<file path="config.mk">
export PLATFORM = asap7
export DESIGN_NAME = st_pattern_checker_sink
export DESIGN_NICKNAME = d
export VERILOG_FILES = /design/src/rtl/st_pattern_checker_sink.sv
export SDC_FILE = /design/constraint.sdc
export NUM_CORES = 1
export LEC_CHECK = 0
export ABC_AREA = 1
export BUFFER_PORTS_ARGS = -buffer_cell BUFx2_ASAP7_75t_R
export CORE_MARGIN = 1.2
export CORE_UTILIZATION = 40
export CORNER = TC
export CTS_BUF_LIST = BUFx4_ASAP7_75t_R BUFx8_ASAP7_75t_R
export DETAILED_ROUTE_END_ITERATION = 6
export GPL_ROUTABILITY_DRIVEN = 1
export SYNTH_ARGS = -nofsm -noshare
export SYNTH_HDL_FRONTEND = slang
export SYNTH_SLANG_ARGS = --single-unit
</file>
<file path="constraint.sdc">
# times in ps, capacitances in fF
create_clock -name clk -period 610 [get_ports clk]
set_input_delay 0 -clock clk [delete_from_list [all_inputs] [get_ports clk]]
set_output_delay 0 -clock clk [all_outputs]
set_load 2 [all_outputs]
</file>
<file path="src/rtl/st_pattern_checker_sink.sv">
// st_pattern_checker_sink: Avalon-ST sink with programmable backpressure and incrementing per-lane pattern checker.
// Define ST_SINK_LFSR_BP_EN to drive backpressure from a 16-bit LFSR instead of the periodic phase counter.
module st_pattern_checker_sink #(
  parameter int DATA_WIDTH = 256,
  parameter int LANE_WIDTH = 32,
  parameter int CNT_WIDTH  = 32,
  parameter int BP_PERIOD  = 8,
  localparam int NUM_LANES = DATA_WIDTH / LANE_WIDTH
) (
  input  logic                  clk,
  input  logic                  rst_n,
  input  logic [DATA_WIDTH-1:0] st_data,
  input  logic                  valid,
  output logic                  ready,
  input  logic                  clear,
  input  logic                  bp_en,
  output logic [CNT_WIDTH-1:0]  beat_count,
  output logic [CNT_WIDTH-1:0]  err_count,
  output logic                  err_sticky,
  output logic [CNT_WIDTH-1:0]  first_err_beat,
  output logic [NUM_LANES-1:0]  first_err_mask,
  output logic                  busy
);
  typedef enum logic [1:0] {IDLE, SEED, RUN, FAIL} state_t;
  state_t state, state_nxt;
  logic acc, miss;
  logic s1_v;
  logic [DATA_WIDTH-1:0] s1_data;
  logic [LANE_WIDTH-1:0] s1_base, nb, base_now;
  logic [CNT_WIDTH-1:0]  s1_idx;
  logic [NUM_LANES-1:0]  mask;
  assign acc      = valid & ready;
  assign base_now = (state == IDLE) ? st_data[LANE_WIDTH-1:0] : nb;
  assign miss     = s1_v & (|mask);
  assign busy     = state != IDLE;
  genvar i;
  generate
    for (i = 0; i < NUM_LANES; i++) begin : g_lane
      assign mask[i] = s1_data[i*LANE_WIDTH +: LANE_WIDTH] != s1_base + LANE_WIDTH'(i);
    end
  endgenerate
  always_comb begin
    state_nxt = state;
    if (clear) state_nxt = IDLE;
    else if (state == IDLE) state_nxt = acc ? SEED : IDLE;
    else if (miss) state_nxt = FAIL;
    else if (state == SEED) state_nxt = RUN;
  end
  always_ff @(posedge clk or negedge rst_n)
    if (!rst_n) state <= IDLE;
    else state <= state_nxt;
  always_ff @(posedge clk or negedge rst_n)
    if (!rst_n) begin
      s1_v           <= 1'b0;
      s1_data        <= '0;
      s1_base        <= '0;
      s1_idx         <= '0;
      nb             <= '0;
      beat_count     <= '0;
      err_count      <= '0;
      err_sticky     <= 1'b0;
      first_err_beat <= '0;
      first_err_mask <= '0;
    end else if (clear) begin
      s1_v           <= 1'b0;
      beat_count     <= '0;
      err_count      <= '0;
      err_sticky     <= 1'b0;
      first_err_beat <= '0;
      first_err_mask <= '0;
    end else begin
      s1_v <= acc;
      if (acc) begin
        s1_data    <= st_data;
        s1_base    <= base_now;
        s1_idx     <= beat_count;
        nb         <= base_now + LANE_WIDTH'(NUM_LANES);
        beat_count <= (&beat_count) ? beat_count : beat_count + CNT_WIDTH'(1);
      end
      if (miss) begin
        err_count  <= (&err_count) ? err_count : err_count + CNT_WIDTH'(1);
        err_sticky <= 1'b1;
        if (!err_sticky) begin
          first_err_beat <= s1_idx;
          first_err_mask <= mask;
        end
      end
    end
`ifdef ST_SINK_LFSR_BP_EN
  logic [15:0] lfsr;
  always_ff @(posedge clk or negedge rst_n)
    if (!rst_n) begin
      lfsr  <= 16'hACE1;
      ready <= 1'b0;
    end else begin
      lfsr  <= {lfsr[14:0], lfsr[15] ^ lfsr[13] ^ lfsr[12] ^ lfsr[10]};
      ready <= ~bp_en | (|lfsr[1:0]);
    end
`else
  localparam int PW = $clog2(BP_PERIOD);
  logic [PW-1:0] phase, phase_nxt;
  assign phase_nxt = (phase == PW'(BP_PERIOD - 1)) ? '0 : phase + PW'(1);
  // ready is registered, so it is computed from the phase it will sit alongside
  always_ff @(posedge clk or negedge rst_n)
    if (!rst_n) begin
      phase <= '0;
      ready <= 1'b0;
    end else begin
      phase <= phase_nxt;
      ready <= ~bp_en | (phase_nxt != PW'(BP_PERIOD - 1));
    end
`endif
endmodule

</file>
== After elaboration in Yosys (flattened, before gate mapping) ==
Cells that the tools add are included.

* $add $sub $neg: 11
* Equality and inequality tests: 14
* Mux-type cells: 22
* Bitwise operators: 5
* Reductions and logical operators: 12

{| class="wikitable"
|+ Operators with widths
! kind !! count
|-
| $mux W32 || 10
|-
| $ne A32 B32 Y1 || 8
|-
| $add A32 B3 Y32 const B || 4
|-
| $add A32 B1 Y32 const B || 3
|-
| $add A32 B2 Y32 const B || 2
|-
| $reduce_and A32 Y1 || 2
|-
| $add A32 B4 Y32 const B || 1
|-
| $mux W8 || 3
|-
| $mux W2 || 4
|-
| $reduce_and A2 Y1 || 4
|-
| $reduce_or A8 Y1 || 1
|-
| $ne A2 B2 Y1 const B || 3
|-
| $reduce_bool A2 Y1 || 3
|-
| $mux W1 || 4
|-
| $reduce_bool A4 Y1 || 1
|-
| $add A3 B1 Y3 const B || 1
|-
| $eq A3 B3 Y1 const B || 1
|-
| $mux W3 || 1
|-
| $ne A3 B3 Y1 const B || 1
|-
| $and A1 B1 Y1 || 2
|-
| $eq A2 B1 Y1 const B || 1
|-
| $logic_not A2 Y1 || 1
|-
| $not A1 Y1 || 2
|-
| $or A1 B1 Y1 || 1
|}

* Bits in registers: 464
* Input bits: 261
* Output and inout port bits: 107
* Word-level logic and storage cells: 77

== Longest topological paths before layout ==
Gate-level depths: netlist (run 1).

* Depth in word-level cells: 7
* Depth in mapped cells: 22

== Worst setup path after synthesis (run 1) ==
Ideal clock, no wire load.

* Path type: register -> register
* From: reg s1_base[3]
* To: reg first_err_beat[22]
* Data arrival time: 488.7 ps
* Required time: 581.5 ps
* Path slack: 92.8 ps
* Cell stages (with the launch flop): 17
* Cell sequence: DFFASRHQNx1 -> NOR2x1 -> BUFx3 -> NAND2x1 -> NOR2x1 -> NAND2x1 -> NOR2x1 -> XOR2x2 -> NOR2x1 -> NAND3x1 -> NOR2x1 -> NAND3x1 -> NOR3x1 -> AOI21x1 -> BUFx2 -> NAND3x1 -> AOI21x1

* Word-level cells in the longest chain between the ends: 6
* Elaborated cells between the ends (all ways): 19
* Classes of those cells: add/sub: 7; eq/ne: 8; bitwise: 1; reduce/logical: 3

{| class="wikitable"
|+ Ends and longest elaborated chain
! element !! RTL line !! source
|-
| start: declaration || 29 || <nowiki>logic [LANE_WIDTH-1:0] s1_base, nb, base_now;</nowiki>
|-
| start signal: assignment || 75 || <nowiki>s1_base <= base_now;</nowiki>
|-
| $add A32 B1 Y32, or another cell as far along || 39 || <nowiki>assign mask[i] = s1_data[i*LANE_WIDTH +: LANE_WIDTH] != s1_base + LANE_WIDTH'(i);</nowiki>
|-
| $ne A32 B32 Y1 || 39 ||
|-
| $reduce_or A8 Y1 (*) || 34 || <nowiki>assign miss = s1_v & (|mask);</nowiki>
|-
| $and A1 B1 Y1 (*) || 34 ||
|-
| $reduce_bool A2 Y1 (no source line) (*) || -- ||
|-
| $reduce_and A2 Y1 (no source line) (*) || -- ||
|-
| end signal: assignment || 84 || <nowiki>first_err_beat <= s1_idx;</nowiki>
|-
| end: declaration || 20 || <nowiki>output logic [CNT_WIDTH-1:0] first_err_beat,</nowiki>
|}

Every way passes the cells marked *; elsewhere a longest branch is shown, timed or not.
A chain may end at the register's enable or synchronous reset.

== Worst setup path after layout (run 1) ==
* From: reg s1_base[19]
* To: reg err_count[12]

* Word-level cells in the longest chain between the ends: 6
* Elaborated cells between the ends (all ways): 19
* Classes of those cells: add/sub: 7; eq/ne: 8; bitwise: 1; reduce/logical: 3

{| class="wikitable"
|+ Ends and longest elaborated chain
! element !! RTL line !! source
|-
| $add A32 B1 Y32, or another cell as far along || 39 ||
|-
| $ne A32 B32 Y1 || 39 ||
|-
| $reduce_or A8 Y1 (*) || 34 ||
|-
| $and A1 B1 Y1 (*) || 34 ||
|-
| $reduce_bool A2 Y1 (no source line) (*) || -- ||
|-
| $reduce_and A2 Y1 (no source line) (*) || -- ||
|-
| end signal: assignment || 81 || <nowiki>err_count <= (&err_count) ? err_count : err_count + CNT_WIDTH'(1);</nowiki>
|-
| end: declaration || 18 || <nowiki>output logic [CNT_WIDTH-1:0] err_count,</nowiki>
|}

Marked as above.

==> metrics.md, run 1 <==
| Metric | Value |
|---|---|
| PortBufs | 367 |
| Layout area overhead | 34.6% |
| WL final | 16.7 mm |
| Final core utilization | 54.3% |
| Crit path from | s1_base[19] |
| FF-to-FF End | err_count[12] |
| Global-route total usage across every layer | 12.9% |
| Gate Count Post-Synth | 3782 |
| Row count | 130 |
| Post-DRT Antenna Nets | 0 |
| R2R Path Start | s1_base[19] |
| CTS max path bufs | 3 |
| M2 Wirelength | 5.97 mm |
| Delay-heaviest family, CP | simple AND/OR/NAND/NOR gates |
| Fin cells | 6376 |
| Setup TNS Final | 0 ps |
| CP Max Fanout | 31 |
| CTS Sinks | 461 |
| Simple-gate share of the synthesized area | 31.5% |
| Drt pass-1 iters | 4 |
| Final hold viol count | 0 |
| Max Slew Vio Count | 0 |
| Status | complete, no violations |
| Share of cells above drive strength 1 | 42.3% |
| CP Capture Point | err_count[12] |
| M3 routed WL | 8.19 mm |
| Worst Slack Setup Final | 8.77 ps |
| CP Cell Sequence | NOR2x1 -> NAND2x1 -> NOR2x1 -> NAND2x1 -> NOR2x1 -> OAI21x1 -> NOR2x1 -> NAND2x1 -> NOR2x1 -> NAND2x1 -> NOR3x1 -> NAND3x1 -> OAI21x1 -> AOI21x1 -> BUFx6f -> NAND2x1 -> NAND2x1 |
| Sequential-to-total area share from yosys stat | 35.0% |
| M4 wire length | 1.99 mm |
| Final net count | 6273 |
| Xor/xnor cell area share of the yosys netlist | 13.5% |
| Share of the cycle needed by the critical path after routing | 98.6% |
| Root buf cell | BUFx8 |
| Worst path max stage delay | 92 ps |
| Hold Crit Class | primary input to flip-flop |
| Crit-path slowest cell | DFFASRHQNx1 |
| Crit path required time | 686 ps |
| Compound-cell area share of the yosys netlist | 13.8% |
| Wire length per cell | 2.62 microns |
| DRC Markers | 0 |
| Chip Height | 37.7 microns |
| First-pass GRT wire length | 22.5 mm |
| Initial Utilization | 40.4% |
| Via count | 43700 |
| Core Area | 1240 sq um |
| Final Wtd Congestion | 0.643 |
| Startpoint types | flip-flop |
| Yosys reg bits | 461 |
| Max Cap Viol | 0 |
| Worst vdd ir | 1.91 mV |
| R2r setup slk | 9 ps |
| Number of warnings issued by yosys | 1 |
| Dpl hpwl | 11.4 mm |
| # IOs | 368 |
| Synthesized area per cell | 0.132 sq um |
| Worst slack at placement | 17.5 ps |
| Max Clock Skew | 9.21 ps |
| Antenna fix cells | 0 |
| GRT overflow | 0 |
| H-tree depth | 2 |
| Mapped Area | 500 sq um |
| Buf+Inv Stages, Crit Path | 1 |
| Worst slew pin tran | 303 ps |
| Via density | 6.85 |
| WP data arrival | 677 ps |
| Hold path depth | 7 |
| Die area | 1420 sq um |
| Worst-skew pair later-pin latency | 101 ps |
| Most numerous cell on the critical path | NAND2x1 |
| Crit. End Element | flip-flop |
| Critical Path Stages | 17 |
| TritonCTS clock tree | built |
| Leak | 475 nW |
| DR iter-0 viols | 796 |
| Vias in the first global route | 36700 |
| Num CTS Buffers | 58 |
| Synth unique cells | 36 |
| # placed instances | 4891 |
| Largest net degree at the start of global routing | 131 |
| Post-synthesis adder-cell area fraction | 0% |
| Die X | 37.7 microns |
| Cell count of the worst reg-to-reg path | 17 |
| Power density over the cells | 5090 nW/um^2 |
| Layout fillers | 6408 |
| Largest family of logic cells by synthesized area | simple AND/OR/NAND/NOR gates |
| Final worst path period need | 601 ps |
| Setup violations, final | 0 |
| Worst-path clk slew | 16 ps |
| Slew headroom | 5.25% |
| F_max | 1660 MHz |
| WS Path Type | flip-flop to flip-flop |
[stage by stage]
| step | instance area (sq um) | hold slack (ps) | total power (W) |
|---|---|---|---|
| finish | 673 | 7.35 | 0.00342 |
| detailed placement | 555 | 24.8 | 0.00241 |
| floorplan | 520 | -21.2 | 0.00215 |
| global placement | 555 | 24.6 | 0.00240 |
| global route | 673 | -1.06 | 0.00353 |
| CTS | 643 | -38.2 | 0.00334 |
[Yosys cell counts]
master	instances	area [sq um]
OA211x2	3	0.350
BUFx2	131	9.55
INVx1	395	17.3
DFFASRHQNx1	461	175
OR2x2	7	0.612
XOR2x2	307	49.2
AND2x4	1	0.146
BUFx6f	5	0.729
NOR2x2	18	2.62
AO22x1	2	0.262
AO21x1	404	35.3
OAI21x1	124	14.5
BUFx3	32	2.80
OR4x1	22	2.25
AND3x1	108	9.45
NOR3x1	48	7.70
OR3x1	28	2.45
NAND2x1	470	41.1
OAI22x1	9	1.31
AND4x1	39	3.98
NOR2x1	696	60.9
NAND2x2	17	2.48
INVx2	9	0.525
AO32x1	3	0.350
TIEHIx1	1	0.0437
AOI22x1	6	0.875
OA21x2	20	2.04
XNOR2x2	114	18.3
AND2x2	76	6.65
XNOR2x1	1	0.175
NAND3x1	96	15.4
AOI211x1	9	1.57
OR5x1	8	0.933
AOI21x1	104	12.1
OA22x2	1	0.146
AND5x1	7	0.816
[worst min-delay path: stages]
cell and delay [ps]:
BUFx2 15, BUFx2 17, BUFx2 17, BUFx2 17
BUFx2 18, AO21x1 20, BUFx2 18
[how the worst min path moves through the flow]
| stage | startpoint | to | slack, ps |
|---|---|---|---|
| detailed placement | st_data[237] | s1_data[237] | 25 |
| floorplan | rst_n | beat_count[0] | -21 |
| finish | st_data[117] | s1_data[117] | 7 |
| global route | st_data[70] | s1_data[70] | -1 |
| CTS | st_data[235] | s1_data[235] | -38 |
| global placement | st_data[229] | s1_data[229] | 25 |
[logic make-up (layout without fill, tap and decap cells)]
logic type	Yosys count	after routing
compound gates	685	685
xor+xnor	422	422
buf+inv	572	2380
flops	461	461
other cells	1	461
simple gates	1641	1641
[placed cells by master (no fill, tap or decap), types with 28 or more instances in the layout]
master       instances
BUFx2             1735
AND3x1             107
AND2x2              76
DFFASRHQNx1        461
NAND3x1             96
INVx1              394
BUFx3              124
BUFx8               71
NOR2x1             694
NAND2x1            464
OR3x1               28
XOR2x2             307
AND4x1              39
XNOR2x2            114
AOI21x1            104
NOR3x1              48
AO21x1             404
TIEHIx1            461
OAI21x1            124
[report_power, final]
part | switching [W] | internal [W] | total (W)
combinational | 0.000873 | 0.000858 | 0.00173
sequential | 0.000122 | 0.000776 | 0.000898
clock | 0.000353 | 0.000441 | 0.000794
[metal layers]
layer	vias up	global-route usage, %	part of all wire, %
M1	16000	-	-
M6	0	0	0.072
M5	4	2.70	3.3
M2	24100	30.8	36
M4	432	3.69	12
M7	-	0	0
M3	3156	25.8	49
[state kept, by name (all words and copies together) (netlist names)]
name / count
beat_count: 32
s1_base: 32
nb: 29
err_sticky: 1
ready: 1
err_count: 32
state: 2
s1_data: 256
first_err_mask: 8
s1_v: 1
phase: 3
s1_idx: 32
first_err_beat: 32
[area by class of cell]
type | instances | area [sq um] | share of cell area (%)
Sequential cell | 461 | 175 | 26.0
Multi-Input combinational cell | 2748 | 295 | 43.8
Clock buffer | 87 | 13.9 | 2.07
Timing Repair Buffer | 1878 | 140 | 20.9
Clock inverter | 11 | 1.53 | 0.228
Tap cell | 326 | 9.51 | 1.41
Tie cell | 461 | 20.2 | 3.00
Inverter | 404 | 17.8 | 2.65
[repair_timing]
item	CTS	global route
setup buffers	0	16
setup endpoints to repair	0	62
endpoints found under the hold margin	442	180
hold buffers	1000	371
Power figures use the tool's default switching activity.
==> run 2: changes to the inputs <==
CELL_PAD_IN_SITES_DETAIL_PLACEMENT = 2   (was default)
CELL_PAD_IN_SITES_GLOBAL_PLACEMENT = 2   (was default)
PLACE_DENSITY_LB_ADDON = 0.1   (was default)
==> run 2 against run 1 <==
Net effect: the flow now finishes with violations (max-slew violations, negative setup slack); sequential share of layout area decreased by 0.31 points; setup slack worse by 29 ps; register-to-register slack worse by 29 ps; wire length rose by 43%; non-clock buffer count grew 58; count of clock-buffer cells in the layout rose by 12; largest cell class unchanged; largest power group unchanged.
==> metrics.md, run 2 (synthesis gave the netlist of run 1 again) <==
| Metric | Value |
|---|---|
| Status | complete, but fails checks |
| Failing checks | max-slew violations, negative setup slack |
| R2R Path Start | s1_base[3] |
| Worst Slack Setup Final | -20.4 ps (-29.2 ps) |
| Dpl hpwl | 12.7 mm (+11%) |
| Via count | 48200 (+10%) |
| Crit path from | s1_base[3] |
| M2 Wirelength | 7.25 mm (+21%) |
| Final hold viol count | 0 (unchanged) |
| Hold Crit Class | primary input to flip-flop |
| CP Max Fanout | 31 (unchanged) |
| Max Clock Skew | 12.7 ps (+3.48 ps) |
| Slew headroom | -22.7% (-28 points) |
| Initial Utilization | 40.4% (unchanged) |
| WL final | 23.9 mm (+43%) |
| Worst-skew pair later-pin latency | 104 ps (+3 ps) |
| DRC Markers | 0 (unchanged) |
| Largest net degree at the start of global routing | 132 (+0.76%) |
| Largest register FFs | 256 (unchanged) |
| Share of the cycle needed by the critical path after routing | 103% (+4.8 points) |
| Fin cells | 6446 (+1.1%) |
| Drt pass-1 iters | 5 (+1) |
| TritonCTS clock tree | built |
| Layout area overhead | 36.2% |
| Final core utilization | 55.0% (+0.65 points) |
| # placed instances | 4900 (+0.18%) |
| Worst-path clk slew | 16 ps (about the same) |
| DR iter-0 viols | 867 (+8.9%) |
| H-tree depth | 2 (unchanged) |
| Commonest non-fill, non-tap cell in the layout | BUFx2 |
| PnR Total Power | 0.00368 W (+7.5%) |
| Core Area | 1240 sq um (unchanged) |
| Crit. End Element | flip-flop |
| Hold_sp | st_data[56] |
| Top layer in use | M7 |
| Worst slew pin tran | 393 ps (+89.5 ps) |
| M3 routed WL | 12.6 mm (+54%) |
| F_max | 1590 MHz (-4.6%) |
| M4 wire length | 2.62 mm (+32%) |
| Max Cap Viol | 0 (unchanged) |
| CTS Sinks | 461 (unchanged) |
| Post-DRT Antenna Nets | 0 (unchanged) |
| Setup violations, final | 45 (+45) |
| Most frequent cells in the layout | 1754 x BUFx2, 689 x NOR2x1, 461 x NAND2x1, 461 x DFFASRHQNx1, 461 x TIEHIx1 |
| Vias in the first global route | 41400 (+13%) |
| Worst vdd ir | 2.47 mV (+29%) |
| Root buf cell | BUFx8 |
| Max Slew Vio Count | 58 (+58) |
| First-pass GRT wire length | 28.1 mm (+25%) |
| Via density | 7.47 (+9.0%) |
| Antenna fix cells | 0 (unchanged) |
| Share of cells above drive strength 1 | 43.2% (+0.86 points) |
| Startpoint types | flip-flop |
| Final net count | 6332 (+0.94%) |
| Global-route total usage across every layer | 16.5% (+3.6 points) |
| Row count | 130 (unchanged) |
| Power density over the cells | 5410 nW/um^2 (+6.2%) |
| Worst path max stage delay | 66 ps (-27 ps) |
| PortBufs | 367 (unchanged) |
| Chip Height | 37.7 microns (unchanged) |
| Final Wtd Congestion | 0.628 (-2.3%) |
| Crit path required time | 687 ps (+2 ps) |
| Most flop-heavy register | s1_data |
| Die X | 37.7 microns (unchanged) |
| Final worst path period need | 630 ps (+29.2 ps) |
| Num CTS Buffers | 59 (+1.7%) |
| Leak | 488 nW (+2.9%) |
| Setup TNS Final | -377 ps (-377 ps) |
| GRT overflow | 0 (unchanged) |
| # IOs | 368 (unchanged) |
| WP data arrival | 708 ps (+31 ps) |
| CP Cell Sequence | BUFx3 -> NOR2x2 -> BUFx3 -> NAND2x2 -> NOR2x1 -> INVx1 -> OAI21x1 -> AND2x2 -> NAND2x1 -> NOR2x1 -> NAND2x1 -> NOR2x1 -> NAND3x1 -> NOR2x1 -> NAND3x1 -> OAI21x1 -> AOI21x1 -> BUFx8 -> NAND2x1 -> NAND2x1 |
| WS Path Type | flip-flop to flip-flop |
| CTS max path bufs | 3 (unchanged) |
| Wire length per cell | 3.70 microns (+41%) |
| Crit-path slowest cell | DFFASRHQNx1 |
| Die area | 1420 sq um (unchanged) |
run 2: cell types whose count changed in the layout (fill, tap and decap cells not counted), moves of 5 or more:
| cell | change |
|---|---|
| BUFx8 | +11 |
| BUFx2 | +19 |
| NOR2x1 | -5 |
| BUFx3 | +24 |
| BUFx6f | +13 |
| NOR2x2 | +5 |
run 2: area by class of cell:
type                       count  area [sq um]
clock buffer                  99          15.9
fill                        9182           557
timing repair buffer        1936           146
multi-input combinational   2748           295
inverter                     404          17.9
tie                          461          20.2
sequential                   461           175
tap                          326          9.51
clock inverter                11          1.21
run 2: worst max-delay path: cells and delay by family, from the launching register on:
kind | cells | cell delay [ps]
compound gates | 3 | 62
buf+inv | 4 | 142
flops | 1 | 66
simple gates | 13 | 305
run 2: layer usage:
metal | up-vias | global-route usage (%)
M6 | 6 | 0.0172
M2 | 27300 | 35.9
M7 | - | 0.0812
M3 | 3952 | 36.2
M5 | 12 | 4.39
M4 | 828 | 3.55
M1 | 16100 | -
run 2: path summary, 6_finish.rpt:
kind,slack [ps],cells past startpoint,to
hold reg to reg,57,1,nb[31]
setup reg to reg,-20,20,err_count[8]
min in group asynchronous,11,6,s1_data[73]
setup / recovery,-20,20,err_count[8]
hold / removal,7,7,s1_data[56]
max in group asynchronous,459,7,s1_base[11]
run 2: what timing repair did:
action,CTS,global route
pin swaps,1,6
setup buffers,6,40
endpoints found under the setup margin,16,72
hold buffers,1006,384
endpoints found under the hold margin,485,181
run 2: per-stage QoR:
step	setup WS [ps]	hold slack, ps	area, sq um
finish	-20.4	6.95	681
CTS	7.52	-39.9	647
global route	-19.8	1.17	681
floorplan	92.8	-21.2	520
detailed placement	0.739	24.9	556
global placement	5.79	24.7	556
run 2: report_power, final:
| part | switching [W] | total [W] | internal, W | leakage, nW |
|---|---|---|---|---|
| Sequential | 0.000126 | 0.000901 | 0.000775 | 74.7 |
| Clock | 0.000392 | 0.000894 | 0.000501 | 22.4 |
| Combinational | 0.00101 | 0.00189 | 0.000874 | 391 |
| Total | 0.00153 | 0.00368 | 0.00215 | 488 |
==> run 3: changes to the inputs <==
CORE_ASPECT_RATIO = 1.25   (was default)
==> run 3 against run 2 <==
Net effect: the flow still finishes with violations (max-slew violations, negative setup slack); clock skew is 1.6 ps lower; critical path depth is 2 lower; cell count is 0.39% lower; die area hardly changed; wire length is 1.9% higher; largest power group unchanged.
==> metrics.md, run 3 (synthesis gave the netlist of run 1 again) <==
| Metric | Value |
|---|---|
| Switch Pwr | 0.00150 W (-1.7%) |
| Post-DRT Antenna Nets | 0 (unchanged) |
| Setup violations, final | 51 (+13%) |
| Final core utilization | 54.6% (-0.37 points) |
| Register area | 175 sq um (unchanged) |
| Drt pass-1 iters | 5 (unchanged) |
| Via count | 48100 (-0.18%) |
| Layout fillers | 9115 (-0.73%) |
| Worst Slack Setup Final | -10.5 ps (+9.93 ps) |
| Worst-skew pair later-pin latency | 102 ps (-2 ps) |
| Final worst path period need | 620 ps (-9.93 ps) |
| Clock power share | 22.9% (-1.4 points) |
| GRT overflow | 0 (unchanged) |
| TritonCTS clock tree | built |
| Share of cells above drive strength 1 | 42.4% (-0.73 points) |
| DR iter-0 viols | 985 (+14%) |
| Initial Utilization | 40.5% (+0.10 points) |
| H-tree depth | 2 (unchanged) |
| Power density over the cells | 5310 nW/um^2 (-1.8%) |
| Worst vdd ir | 2.33 mV (-5.5%) |
| DRC Markers | 0 (unchanged) |
| Wire length per cell | 3.79 microns (+2.3%) |
| Final hold viol count | 0 (unchanged) |
| WL final | 24.3 mm (+1.9%) |
| Fin area | 674 sq um (-0.91%) |
| WS Path Type | flip-flop to flip-flop |
| Worst-path clk slew | 18 ps (+2 ps) |
| CP Max Fanout | 11 (-65%) |
| Most frequent cells in the layout | 1720 x BUFx2, 694 x NOR2x1, 464 x NAND2x1, 461 x DFFASRHQNx1, 461 x TIEHIx1 |
| Max Clock Skew | 11.1 ps (-1.63 ps) |
| First-pass GRT wire length | 29.1 mm (+3.5%) |
| Flop pwr share | 25.3% (+0.8 points) |
| F_max | 1610 MHz (+1.6%) |
| PortBufs | 367 (unchanged) |
| Root buf cell | BUFx8 |
| Via density | 7.49 (+0.21%) |
| WHS | 2.59 ps (-4.36 ps) |
| Crit path required time | 687 ps (about the same) |
| Layout area overhead | 34.9% |
| Multi-input logic area | 295 sq um (-0.16%) |
| Hold Crit Class | primary input to async pin |
| Internal Pwr Total | 0.00208 W (-3.4%) |
| Most flop-heavy register | s1_data |
| Die area | 1430 sq um (about the same) |
| Largest register FFs | 256 (unchanged) |
| CTS max path bufs | 3 (unchanged) |
| Status | complete, but fails checks |
| Commonest non-fill, non-tap cell in the layout | BUFx2 |
| Startpoint types | flip-flop |
| Row count | 145 (+12%) |
| # IOs | 368 (unchanged) |
| Die X | 34.0 microns (-9.9%) |
| WP data arrival | 698 ps (-10 ps) |
| Slew headroom | -14.0% (+8.8 points) |
| Max Slew Vio Count | 41 (-29%) |
| Worst slew pin tran | 365 ps (-28.1 ps) |
| Core Area | 1230 sq um (-0.25%) |
| R2R Path Start | s1_base[5] |
| Largest net degree at the start of global routing | 121 (-8.3%) |
| Cell count of the worst reg-to-reg path | 18 (-10%) |
| Vias in the first global route | 41500 (+0.44%) |
| Crit. End Element | flip-flop |
| M3 routed WL | 13.3 mm (+5.1%) |
| M2 Wirelength | 7.29 mm (+0.61%) |
| M4 wire length | 2.47 mm (-5.8%) |
| FF-to-FF End | err_count[5] |
| Final net count | 6277 (-0.87%) |
| R2r setup slk | -10 ps (+10 ps) |
| Num CTS Buffers | 57 (-3.4%) |
| CTS Sinks | 461 (unchanged) |
| Dpl hpwl | 12.9 mm (+1.9%) |
| Leak | 477 nW (-2.3%) |
| Max Cap Viol | 0 (unchanged) |
| Final Wtd Congestion | 0.633 (+0.78%) |
| Chip Height | 41.9 microns (+11%) |
| Share of the cycle needed by the critical path after routing | 102% (-1.6 points) |
| Failing checks | max-slew violations, negative setup slack |
| Combinational Power Share | 51.8% (+0.6 points) |
| Antenna fix cells | 0 (unchanged) |
| Switching Fraction | 42.0% (+0.41 points) |
| Dpl cell area | 558 sq um (+0.35%) |
| Global-route total usage across every layer | 17.3% (+0.80 points) |
run 3: changes by cell type in the layout (fill, tap and decap cells not counted), moves of 2 or more:
cell     before   now
BUFx2      1754  1720
NOR2x2       25    20
INVx3         5     3
BUFx8        82    67
BUFx10        1     3
NOR2x1      689   694
BUFx6f       27    21
NAND2x1     461   464
BUFx4        20    25
NAND2x2      26    23
BUFx3       148   136
run 3: critical path: stages (launching register included):
cell and delay (ps):
DFFASRHQNx1 82, BUFx3 51, INVx1 40, NAND3x1 42, NOR2x1 36, XOR2x2 46, INVx1 16, NAND2x1 19
NOR2x1 19, NAND3x1 18, NOR2x1 16, NAND2x1 17, NOR2x1 24, NAND3x1 21, OAI21x1 26, AOI21x1 36
BUFx6f 37, NAND2x1 15, NAND2x1 17
run 3: repair_timing:
action                                   CTS  global route
endpoints found under the setup margin    68            72
setup buffers                              1            15
pin swaps                                  1             1
hold endpoints to repair                 466           172
hold buffers                            1011           345
run 3: worst max path at each step:
| stage | start | endpoint | slack (ps) | cells after the start |
|---|---|---|---|---|
| global placement | s1_base[10] | err_count[16] | -7 | 17 |
| detailed placement | s1_base[10] | err_count[15] | -15 | 17 |
| finish | s1_base[5] | err_count[5] | -10 | 18 |
| global route | s1_base[12] | err_count[5] | -14 | 19 |
| CTS | s1_base[13] | first_err_beat[1] | 0.6 | 20 |
| floorplan | s1_base[3] | first_err_beat[22] | 93 | 16 |
run 3: per-stage QoR:
stage          std cells  setup WS [ps]  power (W)  TNS [ps]
2_1_floorplan       4242           92.8    0.00215         0
3_3_place_gp        4948          -7.01    0.00243      -183
3_5_place_dp        4948          -14.6    0.00244      -595
4_1_cts             6061          0.600    0.00337         0
5_1_grt             6421          -14.2    0.00364      -420
6_report            6421          -10.5    0.00358      -286
run 3: power groups by stage:
stage | clock network (W) | logic [W] | registers [W]
after detailed placement | 0 | 0.00153 | 0.000912
after global placement | 0 | 0.00152 | 0.000911
after floorplan | 0 | 0.00128 | 0.000869
final | 0.000820 | 0.00185 | 0.000906
after global routing | 0.000845 | 0.00189 | 0.000908
after CTS | 0.000788 | 0.00168 | 0.000899
run 3: routing by layer:
metal / up-vias / global-route usage [%] / part of all wire [%]
M7: - / 0 / 0
M6: 0 / 0 / 0.029
M5: 4 / 3.98 / 5.2
M4: 684 / 4.13 / 10
M3: 3959 / 40.5 / 55
M2: 27500 / 34.7 / 30
M1: 16000 / - / -
run 3: layout make-up:
type / count / area share [%]
Clock buffer: 90 / 2.06
Multi-Input combinational cell: 2748 / 43.7
Clock inverter: 11 / 0.162
Tap cell: 363 / 1.57
Timing Repair Buffer: 1883 / 21.0
Sequential cell: 461 / 25.9
Tie cell: 461 / 2.99
Inverter: 404 / 2.65
